### src/rtl/regfile_write_arbiter.sv
// rtl/regfile_write_arbiter.sv - register-file write port arbiter: writeback first, long-latency results via in-order FIFO
module regfile_write_arbiter #(
    parameter int DEPTH  = 2,
    parameter int DATA_W = 32
) (
    input  logic              clk_i,
    input  logic              rst_ni,
    input  logic              wb_we_i,
    input  logic [4:0]        wb_reg_i,
    input  logic [DATA_W-1:0] wb_data_i,
    input  logic              lu_issue_i,
    input  logic [4:0]        lu_issue_reg_i,
    input  logic              lu_valid_i,
    input  logic [4:0]        lu_reg_i,
    input  logic [DATA_W-1:0] lu_data_i,
    output logic              lu_ready_o,
    output logic              rf_we_o,
    output logic [4:0]        rf_addr_o,
    output logic [DATA_W-1:0] rf_data_o,
    output logic [31:0]       busy_o,
    output logic              fifo_full_o
);
    localparam int PTR_W = (DEPTH > 1) ? $clog2(DEPTH) : 1;
    localparam int CNT_W = $clog2(DEPTH + 1);

    logic [4:0]        r_fifo_reg  [DEPTH];
    logic [DATA_W-1:0] r_fifo_data [DEPTH];
    logic [PTR_W-1:0]  r_rd_ptr;
    logic [PTR_W-1:0]  r_wr_ptr;
    logic [CNT_W-1:0]  r_count;
    logic [31:0]       r_busy;

    logic              w_wb_act;
    logic              w_full;
    logic              w_empty;
    logic              w_sel;
    logic              w_pop;
    logic              w_bypass;
    logic              w_push;
    logic [4:0]        w_sel_reg;
    logic [DATA_W-1:0] w_sel_data;
    logic [31:0]       w_busy_next;

    assign w_wb_act = wb_we_i && (wb_reg_i != 5'd0);
    assign w_full   = (r_count == CNT_W'(DEPTH));
    assign w_empty  = (r_count == '0);

    always_comb begin
        w_sel      = 1'b0;
        w_pop      = 1'b0;
        w_bypass   = 1'b0;
        w_sel_reg  = 5'd0;
        w_sel_data = '0;
        if (w_wb_act) begin
            w_sel      = 1'b1;
            w_sel_reg  = wb_reg_i;
            w_sel_data = wb_data_i;
        end else if (!w_empty) begin
            w_sel      = 1'b1;
            w_pop      = 1'b1;
            w_sel_reg  = r_fifo_reg[r_rd_ptr];
            w_sel_data = r_fifo_data[r_rd_ptr];
        end else if (lu_valid_i) begin
            w_sel      = 1'b1;
            w_bypass   = 1'b1;
            w_sel_reg  = lu_reg_i;
            w_sel_data = lu_data_i;
        end
    end

    // Bypass only happens with an empty FIFO, so ready is implied there.
    assign w_push = lu_valid_i && !w_full && !w_bypass;

    assign rf_we_o     = w_sel && (w_sel_reg != 5'd0);
    assign rf_addr_o   = w_sel_reg;
    assign rf_data_o   = w_sel_data;
    assign lu_ready_o  = !w_full;
    assign fifo_full_o = w_full;
    assign busy_o      = r_busy;

    // Issue is applied after the clear so a fresh op keeps its bit.
    always_comb begin
        w_busy_next = r_busy;
        if (w_pop || w_bypass) begin
            w_busy_next[w_sel_reg] = 1'b0;
        end
        if (lu_issue_i) begin
            w_busy_next[lu_issue_reg_i] = 1'b1;
        end
        w_busy_next[0] = 1'b0;
    end

    always_ff @(posedge clk_i or negedge rst_ni) begin
        if (!rst_ni) begin
            r_rd_ptr <= '0;
            r_wr_ptr <= '0;
            r_count  <= '0;
            r_busy   <= '0;
        end else begin
            r_busy <= w_busy_next;
            if (w_push) begin
                r_wr_ptr <= r_wr_ptr + PTR_W'(1);
            end
            if (w_pop) begin
                r_rd_ptr <= r_rd_ptr + PTR_W'(1);
            end
            if (w_push && !w_pop) begin
                r_count <= r_count + CNT_W'(1);
            end else if (w_pop && !w_push) begin
                r_count <= r_count - CNT_W'(1);
            end
        end
    end

    always_ff @(posedge clk_i) begin
        if (w_push) begin
            r_fifo_reg[r_wr_ptr]  <= lu_reg_i;
            r_fifo_data[r_wr_ptr] <= lu_data_i;
        end
    end
endmodule

### config.mk
export PLATFORM = asap7
export DESIGN_NAME = regfile_write_arbiter
export DESIGN_NICKNAME = d
export VERILOG_FILES = /design/src/rtl/regfile_write_arbiter.sv
export SDC_FILE = /design/constraint.sdc
export NUM_CORES = 1
export LEC_CHECK = 0
export ABC_CLOCK_PERIOD_IN_PS = 380
export BUFFER_PORTS_ARGS = -buffer_cell BUFx3_ASAP7_75t_R
export CORE_ASPECT_RATIO = 0.5
export CORE_MARGIN = 1.5
export CORE_UTILIZATION = 55
export CORNER = TC
export DETAILED_ROUTE_END_ITERATION = 10
export GPL_ROUTABILITY_DRIVEN = 0
export GPL_TIMING_DRIVEN = 0
export PLACE_DENSITY = 0.91
export SLEW_MARGIN = 10
export SYNTH_ARGS = -nofsm -noshare
export SYNTH_HDL_FRONTEND = slang
export SYNTH_SLANG_ARGS = --single-unit
### constraint.sdc
# times in ps, capacitances in fF
create_clock -name clk_i -period 380 [get_ports clk_i]
set_input_delay 19 -clock clk_i [delete_from_list [all_inputs] [get_ports clk_i]]
set_output_delay 19 -clock clk_i [all_outputs]
set_load 1 [all_outputs]
### asap7_excerpts/config.mk
# Some lines of asap7/config.mk
# The design's config.mk overrides what is set with ?=.
export DONT_USE_CELLS          = *x1p*_ASAP7* *xp*_ASAP7*
export DONT_USE_CELLS          += SDF* ICG*
export MIN_ROUTING_LAYER       ?= M2
export MIN_CLK_ROUTING_LAYER   ?= M4
export MAX_ROUTING_LAYER       ?= M7
### asap7_excerpts/tech.lef
# Some lines of asap7/lef/asap7_tech_1x_201209.lef
LAYER M2
  TYPE ROUTING ;
  DIRECTION HORIZONTAL ;
  WIDTH 0.018 ;
  PITCH 0.045 0.036 ;
END M2
LAYER M3
  TYPE ROUTING ;
  DIRECTION VERTICAL ;
  PITCH 0.036 ;
  WIDTH 0.018 ;
END M3
LAYER M4
  TYPE ROUTING ;
  DIRECTION HORIZONTAL ;
  PITCH 0.048 ;
  WIDTH 0.024 ;
END M4
LAYER M5
  TYPE ROUTING ;
  DIRECTION VERTICAL ;
  PITCH 0.048 ;
  WIDTH 0.024 ;
END M5
LAYER M6
  TYPE ROUTING ;
  DIRECTION HORIZONTAL ;
  PITCH 0.064 ;
  WIDTH 0.032 ;
END M6
LAYER M7
  TYPE ROUTING ;
  DIRECTION VERTICAL ;
  PITCH 0.064 ;
  WIDTH 0.032 ;
  TYPE ROUTING ;
  DIRECTION VERTICAL ;
END M7
# Some lines of asap7/lef/asap7sc7p5t_28_R_1x_220121a.lef
SITE asap7sc7p5t
  CLASS CORE ;
  SIZE 0.054 BY 0.270 ;
END asap7sc7p5t
### asap7_excerpts/setRC.tcl
# Some lines of asap7/setRC.tcl
# Resistance in kohm and capacitance in fF, per um of wire. Final timing uses extracted values instead.
set_layer_rc -layer M2 -resistance 4.62311E-02 -capacitance 1.84542E-01
set_layer_rc -layer M3 -resistance 3.63251E-02 -capacitance 1.53955E-01
set_layer_rc -layer M4 -resistance 2.03083E-02 -capacitance 1.89434E-01
set_layer_rc -layer M5 -resistance 1.93005E-02 -capacitance 1.71593E-01
set_layer_rc -layer M6 -resistance 1.18619E-02 -capacitance 1.76146E-01
set_layer_rc -layer M7 -resistance 1.25311E-02 -capacitance 1.47030E-01
set_wire_rc -signal -resistance 3.23151E-02 -capacitance 1.73323E-01
set_wire_rc -clock -resistance 5.13971E-02 -capacitance 1.44549E-01
### asap7_excerpts/cells.lib
/* Excerpt of the cell library that the flow read, with its values unchanged. Cells: for some kinds
   of gate, the type with the most instances after synthesis of the first run. It also covers part
   of the worst setup path after synthesis of the first run. Some of that path's arcs have their
   delay table, in full. Where several tables fit an arc's edges, the slowest sets its delay; tables
   that set no delay on this path are left out. Further tables are examples, with their first few
   index points only. Units and nominal conditions, the same in each file, are given once.
   Everything else is left out. */
/* asap7/lib/NLDM/asap7sc7p5t_AO_RVT_TT_nldm_211120.lib.gz */
library (asap7sc7p5t_AO_RVT_TT_nldm_211120) {
  delay_model : table_lookup;
  capacitive_load_unit (1,ff);
  leakage_power_unit : "1pW";
  time_unit : "1ps";
  voltage_unit : "1V";
  input_threshold_pct_fall : 50;
  input_threshold_pct_rise : 50;
  nom_temperature : 25;
  nom_voltage : 0.7;
  output_threshold_pct_fall : 50;
  output_threshold_pct_rise : 50;
  slew_lower_threshold_pct_fall : 10;
  slew_lower_threshold_pct_rise : 10;
  slew_upper_threshold_pct_fall : 90;
  slew_upper_threshold_pct_rise : 90;
  operating_conditions (PVT_0P7V_25C) {
    process : 1;
    temperature : 25;
    voltage : 0.7;
  }
  lu_table_template (delay_template_7x7_x1) {
    variable_1 : input_net_transition;
    variable_2 : total_output_net_capacitance;
  }
  cell (AO21x1_ASAP7_75t_R) {
    area : 0.08748;
    leakage_power () {
      value : 121.333;
    }
    pin (Y) {
      direction : output;
      function : "(A1 * A2) + (B)";
      max_capacitance : 46.08;
      timing () {
        related_pin : "B";
        timing_sense : positive_unate;
        timing_type : combinational;
        when : "(!A1 * A2)";
        cell_fall (delay_template_7x7_x1) {
          index_1 ("5, 10, 20, 40, 80, 160, 320");
          index_2 ("0.72, 1.44, 2.88, 5.76, 11.52, 23.04, 46.08");
          values ( \
            "20.81, 23.8612, 29.1279, 38.7999, 57.5879, 94.9455, 169.559", \
            "22.0584, 25.1099, 30.3734, 40.0511, 58.8442, 96.2096, 170.819", \
            "24.6174, 27.6486, 32.9208, 42.6057, 61.4042, 98.7667, 173.379", \
            "28.9417, 32.0751, 37.433, 47.1668, 65.987, 103.329, 177.942", \
            "35.149, 38.4277, 43.9538, 53.8348, 72.8262, 110.203, 184.794", \
            "44.1108, 47.6239, 53.3742, 63.4855, 82.4563, 120.003, 194.66", \
            "57.3373, 61.3034, 67.5283, 77.9373, 96.9572, 134.506, 209.271" \
          );
        }
      }
    }
    pin (A1) {
      direction : input;
      capacitance : 0.556025;
    }
    pin (A2) {
      direction : input;
      capacitance : 0.57002;
    }
    pin (B) {
      direction : input;
      capacitance : 0.570737;
    }
  }
}
/* asap7/lib/NLDM/asap7sc7p5t_INVBUF_RVT_TT_nldm_220122.lib.gz */
library (asap7sc7p5t_INVBUF_RVT_TT_nldm_211120) {
  cell (INVx1_ASAP7_75t_R) {
    area : 0.04374;
    leakage_power () {
      value : 51.1588;
    }
    pin (Y) {
      direction : output;
      function : "!A";
      max_capacitance : 46.08;
    }
    pin (A) {
      direction : input;
      capacitance : 0.619928;
    }
  }
}
/* asap7/lib/NLDM/asap7sc7p5t_SEQ_RVT_TT_nldm_220123.lib */
library (asap7sc7p5t_SEQ_RVT_TT_nldm_220123) {
  power_lut_template (passive_power_template_7x1) {
    variable_1 : input_transition_time;
  }
  cell (DFFHQNx1_ASAP7_75t_R) {
    area : 0.2916;
    leakage_power () {
      value : 229.737;
    }
    pin (QN) {
      direction : output;
      function : "IQN";
      max_capacitance : 46.08;
    }
    pin (CLK) {
      direction : input;
      capacitance : 0.474736;
      internal_power () {
        when : "(!D * !QN)";
        fall_power (passive_power_template_7x1) {
          index_1 ("5, 10, 20");
          values ( \
            "0.573837, 0.570405, 0.564506" \
          );
        }
      }
    }
    pin (D) {
      direction : input;
      capacitance : 0.558822;
    }
    ff (IQN,IQNN) {
      clocked_on : "CLK";
      next_state : "!D";
    }
  }
}
/* asap7/lib/NLDM/asap7sc7p5t_SIMPLE_RVT_TT_nldm_211120.lib.gz */
library (asap7sc7p5t_SIMPLE_RVT_TT_nldm_211120) {
  lu_table_template (delay_template_7x7_x1) {
    variable_1 : input_net_transition;
    variable_2 : total_output_net_capacitance;
  }
  cell (NOR2x1_ASAP7_75t_R) {
    area : 0.08748;
    leakage_power () {
      value : 82.0628;
    }
    pin (Y) {
      direction : output;
      function : "(!A * !B)";
      max_capacitance : 46.08;
      timing () {
        related_pin : "B";
        timing_sense : negative_unate;
        timing_type : combinational;
        cell_fall (delay_template_7x7_x1) {
          index_1 ("5, 10, 20, 40, 80, 160, 320");
          index_2 ("0.72, 1.44, 2.88, 5.76, 11.52, 23.04, 46.08");
          values ( \
            "7.43746, 9.9339, 14.7059, 24.0768, 42.7838, 80.1094, 154.764", \
            "9.06089, 11.5417, 16.4448, 25.7787, 44.5342, 81.8424, 156.466", \
            "11.6821, 14.8341, 19.867, 29.299, 48.0189, 85.2409, 159.968", \
            "15.2783, 19.5744, 26.2043, 36.3938, 55.0684, 92.5107, 166.811", \
            "20.1884, 25.9605, 35.1044, 48.7026, 69.7167, 107.044, 181.205", \
            "26.9752, 34.8514, 47.2917, 66.0905, 94.0984, 135.964, 210.14", \
            "36.3657, 47.0843, 63.6853, 89.4632, 127.108, 184.665, 268.804" \
          );
        }
      }
    }
    pin (A) {
      direction : input;
      capacitance : 1.00136;
    }
    pin (B) {
      direction : input;
      capacitance : 1.01718;
    }
  }
}
## The excerpt's cells in the synthesized netlist of the first run

Instances and area:

| library cell | number | area of all instances (sq um) |
|---|---|---|
| INVx1 | 86 | 3.762 |
| AO21x1 | 76 | 6.648 |
| DFFHQNx1 | 74 | 21.578 |
| NOR2x1 | 74 | 6.474 |
| other types (27) | 380 | 48.201 |
| total | 690 | 86.664 |

## Worst setup path after synthesis of the first run, arc by arc

No wires, ideal clock.

| start of the path | value |
|---|---|
| path type | flip-flop to flip-flop |
| clock arrival at the launching flip-flop | 0.0 ps |

Arc by arc:

| library cell | timing arc | transitions | input slew (ps) | load capacitance (fF) | cell delay (ps) |
|---|---|---|---|---|---|
| DFFASRHQNx1 | CLK to QN | rise to fall | 0.0 | 1.49 | 56.7 |
| BUFx2 | A to Y | fall to fall | 28.1 | 5.26 | 33.8 |
| INVx1 | A to Y | fall to rise | 22.3 | 1.87 | 17.7 |
| AO31x2 | B to Y | rise to rise | 21.8 | 2.64 | 31.9 |
| AND3x1 | C to Y | rise to rise | 18.4 | 1.07 | 27.6 |
| BUFx2 | A to Y | rise to rise | 16.1 | 7.37 | 33.5 |
| BUFx2 | A to Y | rise to rise | 35.9 | 10.17 | 44.8 |
| NOR2x1 | B to Y | rise to fall | 48.2 | 0.57 | 15.3 |
| AO21x1 | B to Y | fall to fall | 15.5 | 0.56 | 22.8 |

| at the end point | value |
|---|---|
| data arrival time | 284.1 ps |
| required time | 374.2 ps |
| setup slack | 90.1 ps |

==> results.rst, run 1 <==
.. list-table::
   :header-rows: 1

   * - Metric
     - Value
   * - Worst-case setup slack after placement
     - 58.6 ps
   * - Data arrival, critical path
     - approximately 350 ps
   * - DIE WIDTH
     - 20.8 um
   * - Max IR drop VDD
     - roughly 5 mV
   * - Clock tree from TritonCTS
     - built
   * - RSZ-0062 raised after global routing
     - yes
   * - Drt pass-1 iters
     - 4
   * - Main synth FF type
     - DFFHQNx1
   * - Utilization after layout
     - about three quarters
   * - Transition time at the pin with the least slew margin
     - around 150 ps
   * - Max-Cap Viols
     - 0
   * - Clock period minus final worst setup slack
     - between 300 and 400 ps
   * - Share of synthesized area occupied by flip-flops and latches
     - 40.2%
   * - CTS HTree Levels
     - 3
   * - Via/cell ratio
     - 7.34
   * - M3 wire length
     - about 1100 um
   * - Share of flip-flops with an asynchronous set or reset
     - 32.1%
   * - Maximum achievable frequency
     - roughly 2.7 GHz
   * - IO Port Bufs
     - 153
   * - Via count of the first global-routing pass
     - slightly above 7,000
   * - Post-synthesis average cell area
     - 0.126 um2
   * - Worst slew margin relative to its limit
     - between 50% and 60%
   * - Layout cell share with drive strength beyond 1
     - 43.2%
   * - Filler instances
     - between 700 and 800
   * - Total Wirelength
     - ~2300 um
   * - Startpoint class of the critical path
     - register
   * - Capture point of the worst reg-to-reg path
     - r_fifo_data[1][20]
   * - Register-to-Register Path Depth
     - 9
   * - Number of routed nets with antenna violations
     - 0
   * - Commonest cells in the synthesized netlist
     - INVx1 (86), AO21x1 (76), DFFHQNx1 (74), NOR2x1 (74), AND3x1 (51)
   * - Area growth from synthesis to final layout
     - 31.1%
   * - Compound-Gate Fraction of Synth Area
     - about a quarter
   * - Total of flip-flops plus latches after synthesis
     - between 100 and 150
   * - Area fraction in and, or, nand and nor cells after synthesis
     - 25.7%
   * - Internal reg-to-reg setup slack
     - 43 ps
   * - Global route total overflow
     - 0
   * - Post-route worst setup slack
     - 6.03 ps
   * - Arithmetic-cell share of the synthesized area counting full adders, half adders and majority gates
     - 0%
   * - Synthesized area
     - 86.7 um2
   * - I/O pin total
     - 156
   * - Total CTS buffers
     - 9
   * - Power density normalized to cell area
     - between 15,000 and 20,000 nW/um2
   * - Final hold vios
     - 1
   * - Most used standard cell by instance count after synthesis
     - INVx1
   * - Total number of yosys warnings
     - 1
   * - Wire length of the first global-routing pass
     - 3510 um
   * - Insertion delay of the later-clocked pin in the worst-skew pair
     - 68 ps
   * - Total power draw
     - a little under 2 mW
   * - Global-route track usage on M4
     - 2.72%
   * - Leading cell types by total area after synthesis
     - DFFHQNx1 (25%), DFFASRHQNx1 (15%), AO21x1 (7.7%)
   * - Area taken by multi-input logic gates
     - 43.6 um2
   * - Hold_ws
     - -0.153 ps
   * - Yosys top cell by area
     - DFFHQNx1
   * - Final worst-path cycle share
     - ~100%
   * - Unique masters post-synth
     - 31
   * - Number of max-slew violations in the final report
     - 0
   * - Setup skew after layout
     - between 4 and 5 ps
   * - All-layer global routing usage
     - between 10% and 20%
   * - Total via count in the routed design
     - a little under 8,000
   * - TNS Setup
     - 0 ps
   * - Endpoint class of the critical path
     - output port
   * - DRC violation count after routing
     - 0
   * - Failing checks
     - hold timing
   * - XOR/XNOR Fraction of Synth Area
     - 0.185%
   * - Clock buffer depth
     - 2
   * - Placement row count
     - 32
   * - Total area of sequential cells
     - about 35 um2
   * - Largest net degree at the start of global routing
     - 36
   * - Worst Path Max Fanout
     - 7
   * - Gate Count Post-Synth
     - between 600 and 700
   * - Number of clock sinks seen by CTS
     - about 110
   * - Required time worst endpoint
     - between 300 and 400 ps
   * - Total length of routed M4 wires
     - between 200 and 300 um
   * - Core region area
     - about 150 um2
   * - Starting density of the core
     - roughly 57%
   * - Worst setup path category
     - register to output port
   * - Leakage component of the power
     - 88.7 nW
   * - Full die area
     - 246 um2
   * - WL/cell
     - between 2 and 2.5 um
   * - DIE HEIGHT
     - ~12 um
   * - Setup-failing EPs final
     - 0
   * - Global routing usage on M2
     - around 25%
   * - Type of the tightest min-delay check
     - input port to asynchronous set/reset pin
   * - Final net count
     - 1,078
   * - M3 Usage GRT
     - between 20% and 30%
   * - Top-area cell type share of the netlist area
     - roughly 25%
   * - Number of antenna diodes
     - 0
   * - Post-detailed-placement half-perimeter wirelength
     - 1640 um
   * - Clock-pin slew of the registers on the worst-case setup and hold paths
     - between 30 and 40 ps
   * - Critical register-to-register path startpoint
     - r_count[0]
   * - M2 wire length
     - between 700 and 800 um
   * - Max FFs per register
     - 64
   * - Grt peak-use layer
     - M2
   * - Main combinational cell family by area after synthesis
     - simple AND/OR/NAND/NOR gates
   * - Initial DRC Count
     - between 150 and 200
   * - Clock root buffer
     - BUFx4
   * - Run status
     - complete, but fails checks
-- per-layer routing --
layer | up-vias | part of all wire [%]
M5 | 4 | 4.7
M4 | 110 | 13
M7 | - | 0
M2 | 4059 | 34
M6 | 0 | 0.044
M3 | 676 | 48
M1 | 2956 | -
-- worst max path at each step --
stage / start / end / cells after the start
after global routing: r_rd_ptr / rf_we_o / 8
after global placement: r_count[1] / rf_we_o / 8
after CTS: r_rd_ptr / rf_data_o[12] / 7
after detailed placement: r_count[1] / rf_we_o / 8
after floorplan: r_count[0] / r_fifo_data[0][10] / 8
final: r_rd_ptr / rf_we_o / 8
-- cells by family after synthesis --
kind of cell,Yosys count
AO/OA/AOI/OAI,192
XOR/XNOR,1
buffers and inverters,142
flip-flops,109
other,2
AND/OR/NAND/NOR,244
-- what timing repair did --
| action | CTS | global route |
|---|---|---|
| hold endpoints to repair | 138 | 5 |
| setup buffers | 2 | 9 |
| hold buffers | 90 | 5 |
| setup endpoints to repair | 28 | 29 |
| gates resized for setup | 4 | 7 |
| pin swaps | 0 | 6 |
-- layout by cell type, fill, tap and decap left out, drive strengths merged, types with 35 or more instances in the layout --
master     count
BUF          322
INV           93
AO21          76
NOR2          74
DFFHQN        74
AND3          51
OR3           40
OA21          39
DFFASRHQN     35
TIEHI         35
NAND2         35
-- report_power, final --
part | switching, mW | leakage (nW) | internal [mW]
combinational | 0.487 | 63.8 | 0.582
clock | 0.121 | 1.84 | 0.0551
sequential | 0.106 | 23.1 | 0.628
-- cell type report --
type                            instances  area share, %
Buffer                                 53           3.86
Timing Repair Buffer                  259           18.8
Tie cell                               36           1.39
Inverter                               89           3.53
Clock buffer                           10          0.873
Tap cell                               64           1.64
Multi-Input combinational cell        437           38.4
Sequential cell                       109           30.7
Clock inverter                          6          0.873
-- metrics by stage --
stage | cell area (um2) | cells
2_1_floorplan | 88.2 | 724
3_3_place_gp | 103 | 941
3_5_place_dp | 103 | 941
4_1_cts | 112 | 1049
5_1_grt | 114 | 1063
6_report | 114 | 1063
-- worst max-delay path: stages, from the launching register on --
cell and delay, ps:
DFFASRHQNx1 79, BUFx6f 27, AND2x2 19, AO221x1 22, AO31x2 34, INVx3 16
OR3x1 36, OR3x1 32, BUFx3 19
Power figures use the tool's default switching activity.
==> run 2: changes to the inputs <==
Settings changed: ABC_CLOCK_PERIOD_IN_PS 380 to 460, CORE_UTILIZATION 55 to 58, PLACE_DENSITY 0.91 to 0.95, RECOVER_POWER set to 50.
Clock period 380 ps to 460 ps, I/O delays scaled along.
==> run 2 against run 1 <==
The run now ends clean. Via count down 1.2%. Flip-flop and latch count did not move. Largest power group unchanged. Global-route usage is 0.34 points higher. Clock-buffer cell count up 4. Critical path depth fell by 1. First-iteration DRC count up 45%. Critical endpoint unchanged. Worst setup slack improved by 35 ps.
==> results.rst, run 2 (synthesis results as in run 1) <==
.. list-table::
   :header-rows: 1

   * - Metric
     - Value
   * - Total via count in the routed design
     - 7,710 (-1.2%)
   * - Full die area
     - 236 um2 (-4.2%)
   * - Clk pwr share
     - 10.1% (+1.2 points)
   * - Number of routed nets with antenna violations
     - 0 (unchanged)
   * - Filler instances
     - 674 (-9.4%)
   * - Max IR drop VDD
     - 3.99 mV (-22%)
   * - TNS Setup
     - 0 ps (unchanged)
   * - DIE WIDTH
     - 20.3 um (-2.2%)
   * - Non-filler cells in the finished layout
     - 1,034 (-2.7%)
   * - Starting density of the core
     - 60.1% (+3.5 points)
   * - Via/cell ratio
     - 7.46 (+1.6%)
   * - Maximum achievable frequency
     - around 2.4 GHz
   * - Setup-failing EPs final
     - 0 (unchanged)
   * - Worst-path cell with the longest stage delay
     - DFFASRHQNx1
   * - Power density normalized to cell area
     - 14,500 nW/um2 (-17%)
   * - Worst-case setup slack after placement
     - 138 ps (+79.6 ps)
   * - Worst Path Max Fanout
     - 8 (+1)
   * - I/O pin total
     - 156 (unchanged)
   * - Core region area
     - 144 um2 (-5.8%)
   * - Cts repair resizes
     - 0 (-4)
   * - RSZ-0062 raised after global routing
     - no
   * - Crit-path max cell delay
     - 85 ps (+6 ps)
   * - Leakage component of the power
     - 84.8 nW (-4.4%)
   * - Final worst-path cycle share
     - around nine tenths
   * - Setup skew after layout
     - 4.42 ps (-0.342 ps)
   * - Transition time at the pin with the least slew margin
     - 158 ps (+10.7 ps)
   * - WL/cell
     - 2.14 um (+1.0%)
   * - Clock tree from TritonCTS
     - built
   * - Max-Cap Viols
     - 0 (unchanged)
   * - Combinational Power Share
     - 51.8% (-2.2 points)
   * - Placement row count
     - 31 (-3.1%)
   * - Required time worst endpoint
     - 437 ps (+76 ps)
   * - Insertion delay of the later-clocked pin in the worst-skew pair
     - 67 ps (about the same)
   * - Total length of routed M4 wires
     - 312 um (+7.6%)
   * - Net switching fraction of the power
     - 35.7% (-0.40 points)
   * - Series of cell instances along the critical path
     - INVx1, AO221x1, AO31x2, INVx1, OR3x1, OR3x1, BUFx3
   * - Run status
     - finished clean
   * - Cell Int Power
     - 1.03 mW (-19%)
   * - Layout cell share with drive strength beyond 1
     - 41.0% (-2.2 points)
   * - Commonest non-fill, non-tap cell in the layout
     - BUFx2
   * - Clock root buffer
     - BUFx4
   * - Critical path buffer and inverter count
     - 3 (unchanged)
   * - Drt pass-1 iters
     - 4 (unchanged)
   * - Worst setup path category
     - register to output port
   * - Startpoint class of the critical path
     - register
   * - Clock buffer depth
     - 2 (unchanged)
   * - Total Wirelength
     - 2220 um (-1.7%)
   * - Worst slew margin relative to its limit
     - 50.6% (-3.4 points)
   * - DRC violation count after routing
     - 0 (unchanged)
   * - Clock-pin slew of the registers on the worst-case setup and hold paths
     - 31 ps (-5 ps)
   * - Setup Buffers After CTS
     - 0 (-2)
   * - Final hold vios
     - 0 (-1)
   * - Number of antenna diodes
     - 0 (unchanged)
   * - DIE HEIGHT
     - 11.6 um (-2.0%)
   * - Initial DRC Count
     - 272 (+45%)
   * - Type of the tightest min-delay check
     - input port to register
   * - Switching power of the nets
     - 0.569 mW (-20%)
   * - Area growth from synthesis to final layout
     - 27.4%
   * - Top routing layer in use
     - M7
   * - Via count of the first global-routing pass
     - 7,174 (-0.18%)
   * - Post-route worst setup slack
     - 40.8 ps (+34.8 ps)
   * - Post-detailed-placement half-perimeter wirelength
     - 1610 um (-1.9%)
   * - Cell Count Post-Placement
     - 939 (-0.21%)
   * - All-layer global routing usage
     - 11.3% (+0.34 points)
   * - Number of clock sinks seen by CTS
     - 109 (unchanged)
   * - Max FFs per register
     - 64 (unchanged)
   * - Crit path max-delay family
     - buffers and inverters
   * - Largest net degree at the start of global routing
     - 36 (unchanged)
   * - M2 wire length
     - 734 um (-5.3%)
   * - Clock period minus final worst setup slack
     - roughly 420 ps
   * - M3 wire length
     - 1050 um (-2.6%)
   * - Most frequent cells in the layout
     - BUFx2 (163), BUFx3 (121), INVx1 (89)
   * - Global route total overflow
     - 0 (unchanged)
   * - Number of max-slew violations in the final report
     - 0 (unchanged)
   * - Data arrival, critical path
     - 396 ps (+41 ps)
   * - IO Port Bufs
     - 153 (unchanged)
   * - Power share of the sequential group
     - 38.1% (+1.0 points)
   * - Total CTS buffers
     - 9 (unchanged)
   * - Endpoint class of the critical path
     - output port
   * - CTS HTree Levels
     - 3 (unchanged)
   * - Final net count
     - 1,051 (-2.5%)
   * - Wire length of the first global-routing pass
     - 3520 um (+0.29%)
==> run 2: what timing repair did <==
action | in CTS | in global routing
hold endpoints to repair | 133 | 0
hold buffers | 79 | 0
endpoints found under the setup margin | 0 | 0
==> run 2: metal layers <==
metal / vias up / GRT usage, %
M1: 2902 / -
M2: 3980 / 25.4
M3: 703 / 22.8
M4: 121 / 2.88
M5: 2 / 3.77
M6: 2 / 0
M7: - / 0
==> run 2: area by class of cell <==
cell class                 count  area (um2)  share of cell area (%)
inverter                      89        3.89                    3.53
multi-input combinational    437        43.4                    39.4
timing repair buffer         232        18.6                    16.9
clock buffer                  14        1.71                    1.55
tap                           62        1.81                    1.64
buffer                        53        4.29                    3.88
tie                           36        1.57                    1.43
clock inverter                 2       0.175                   0.159
sequential                   109        34.8                    31.6
==> run 2: power by group through the flow <==
stage	clock network [mW]	registers, mW	logic, mW
after floorplan	0	0.610	0.623
after global placement	0	0.616	0.813
after detailed placement	0	0.619	0.824
after CTS	0.162	0.606	0.838
after global routing	0.169	0.614	0.865
final	0.161	0.607	0.827
==> run 2: worst paths after layout <==
path	startpoint	end	slack (ps)	cells after the start
setup / recovery	r_rd_ptr	rf_we_o	41	7
hold / removal	lu_data_i[15]	r_fifo_data[0][15]	4	5
setup reg to reg	r_rd_ptr	busy_o[10]	120	7
hold reg to reg	r_fifo_data[0][15]	r_fifo_data[0][15]	67	2
max in group asynchronous	rst_ni	r_count[0]	409	3
min in group asynchronous	rst_ni	busy_o[27]	7	3
==> run 2: per-stage QoR <==
| stage | utilization (%) | total power [mW] | area, um2 | hold slack [ps] |
|---|---|---|---|---|
| after floorplan | - | 1.23 | 88.2 | 1.84 |
| after global placement | 71.7 | 1.43 | 103 | 40.9 |
| after detailed placement | 71.7 | 1.44 | 103 | 41.4 |
| after CTS | 77.0 | 1.61 | 111 | 3.44 |
| after global routing | 76.5 | 1.65 | 110 | 2.16 |
| final | 76.5 | 1.60 | 110 | 4.27 |
==> run 2: worst min-delay path: stages <==
cell and delay [ps]:
BUFx2 16, BUFx3 18, INVx1 9, NAND2x1 8, OA21x2 15
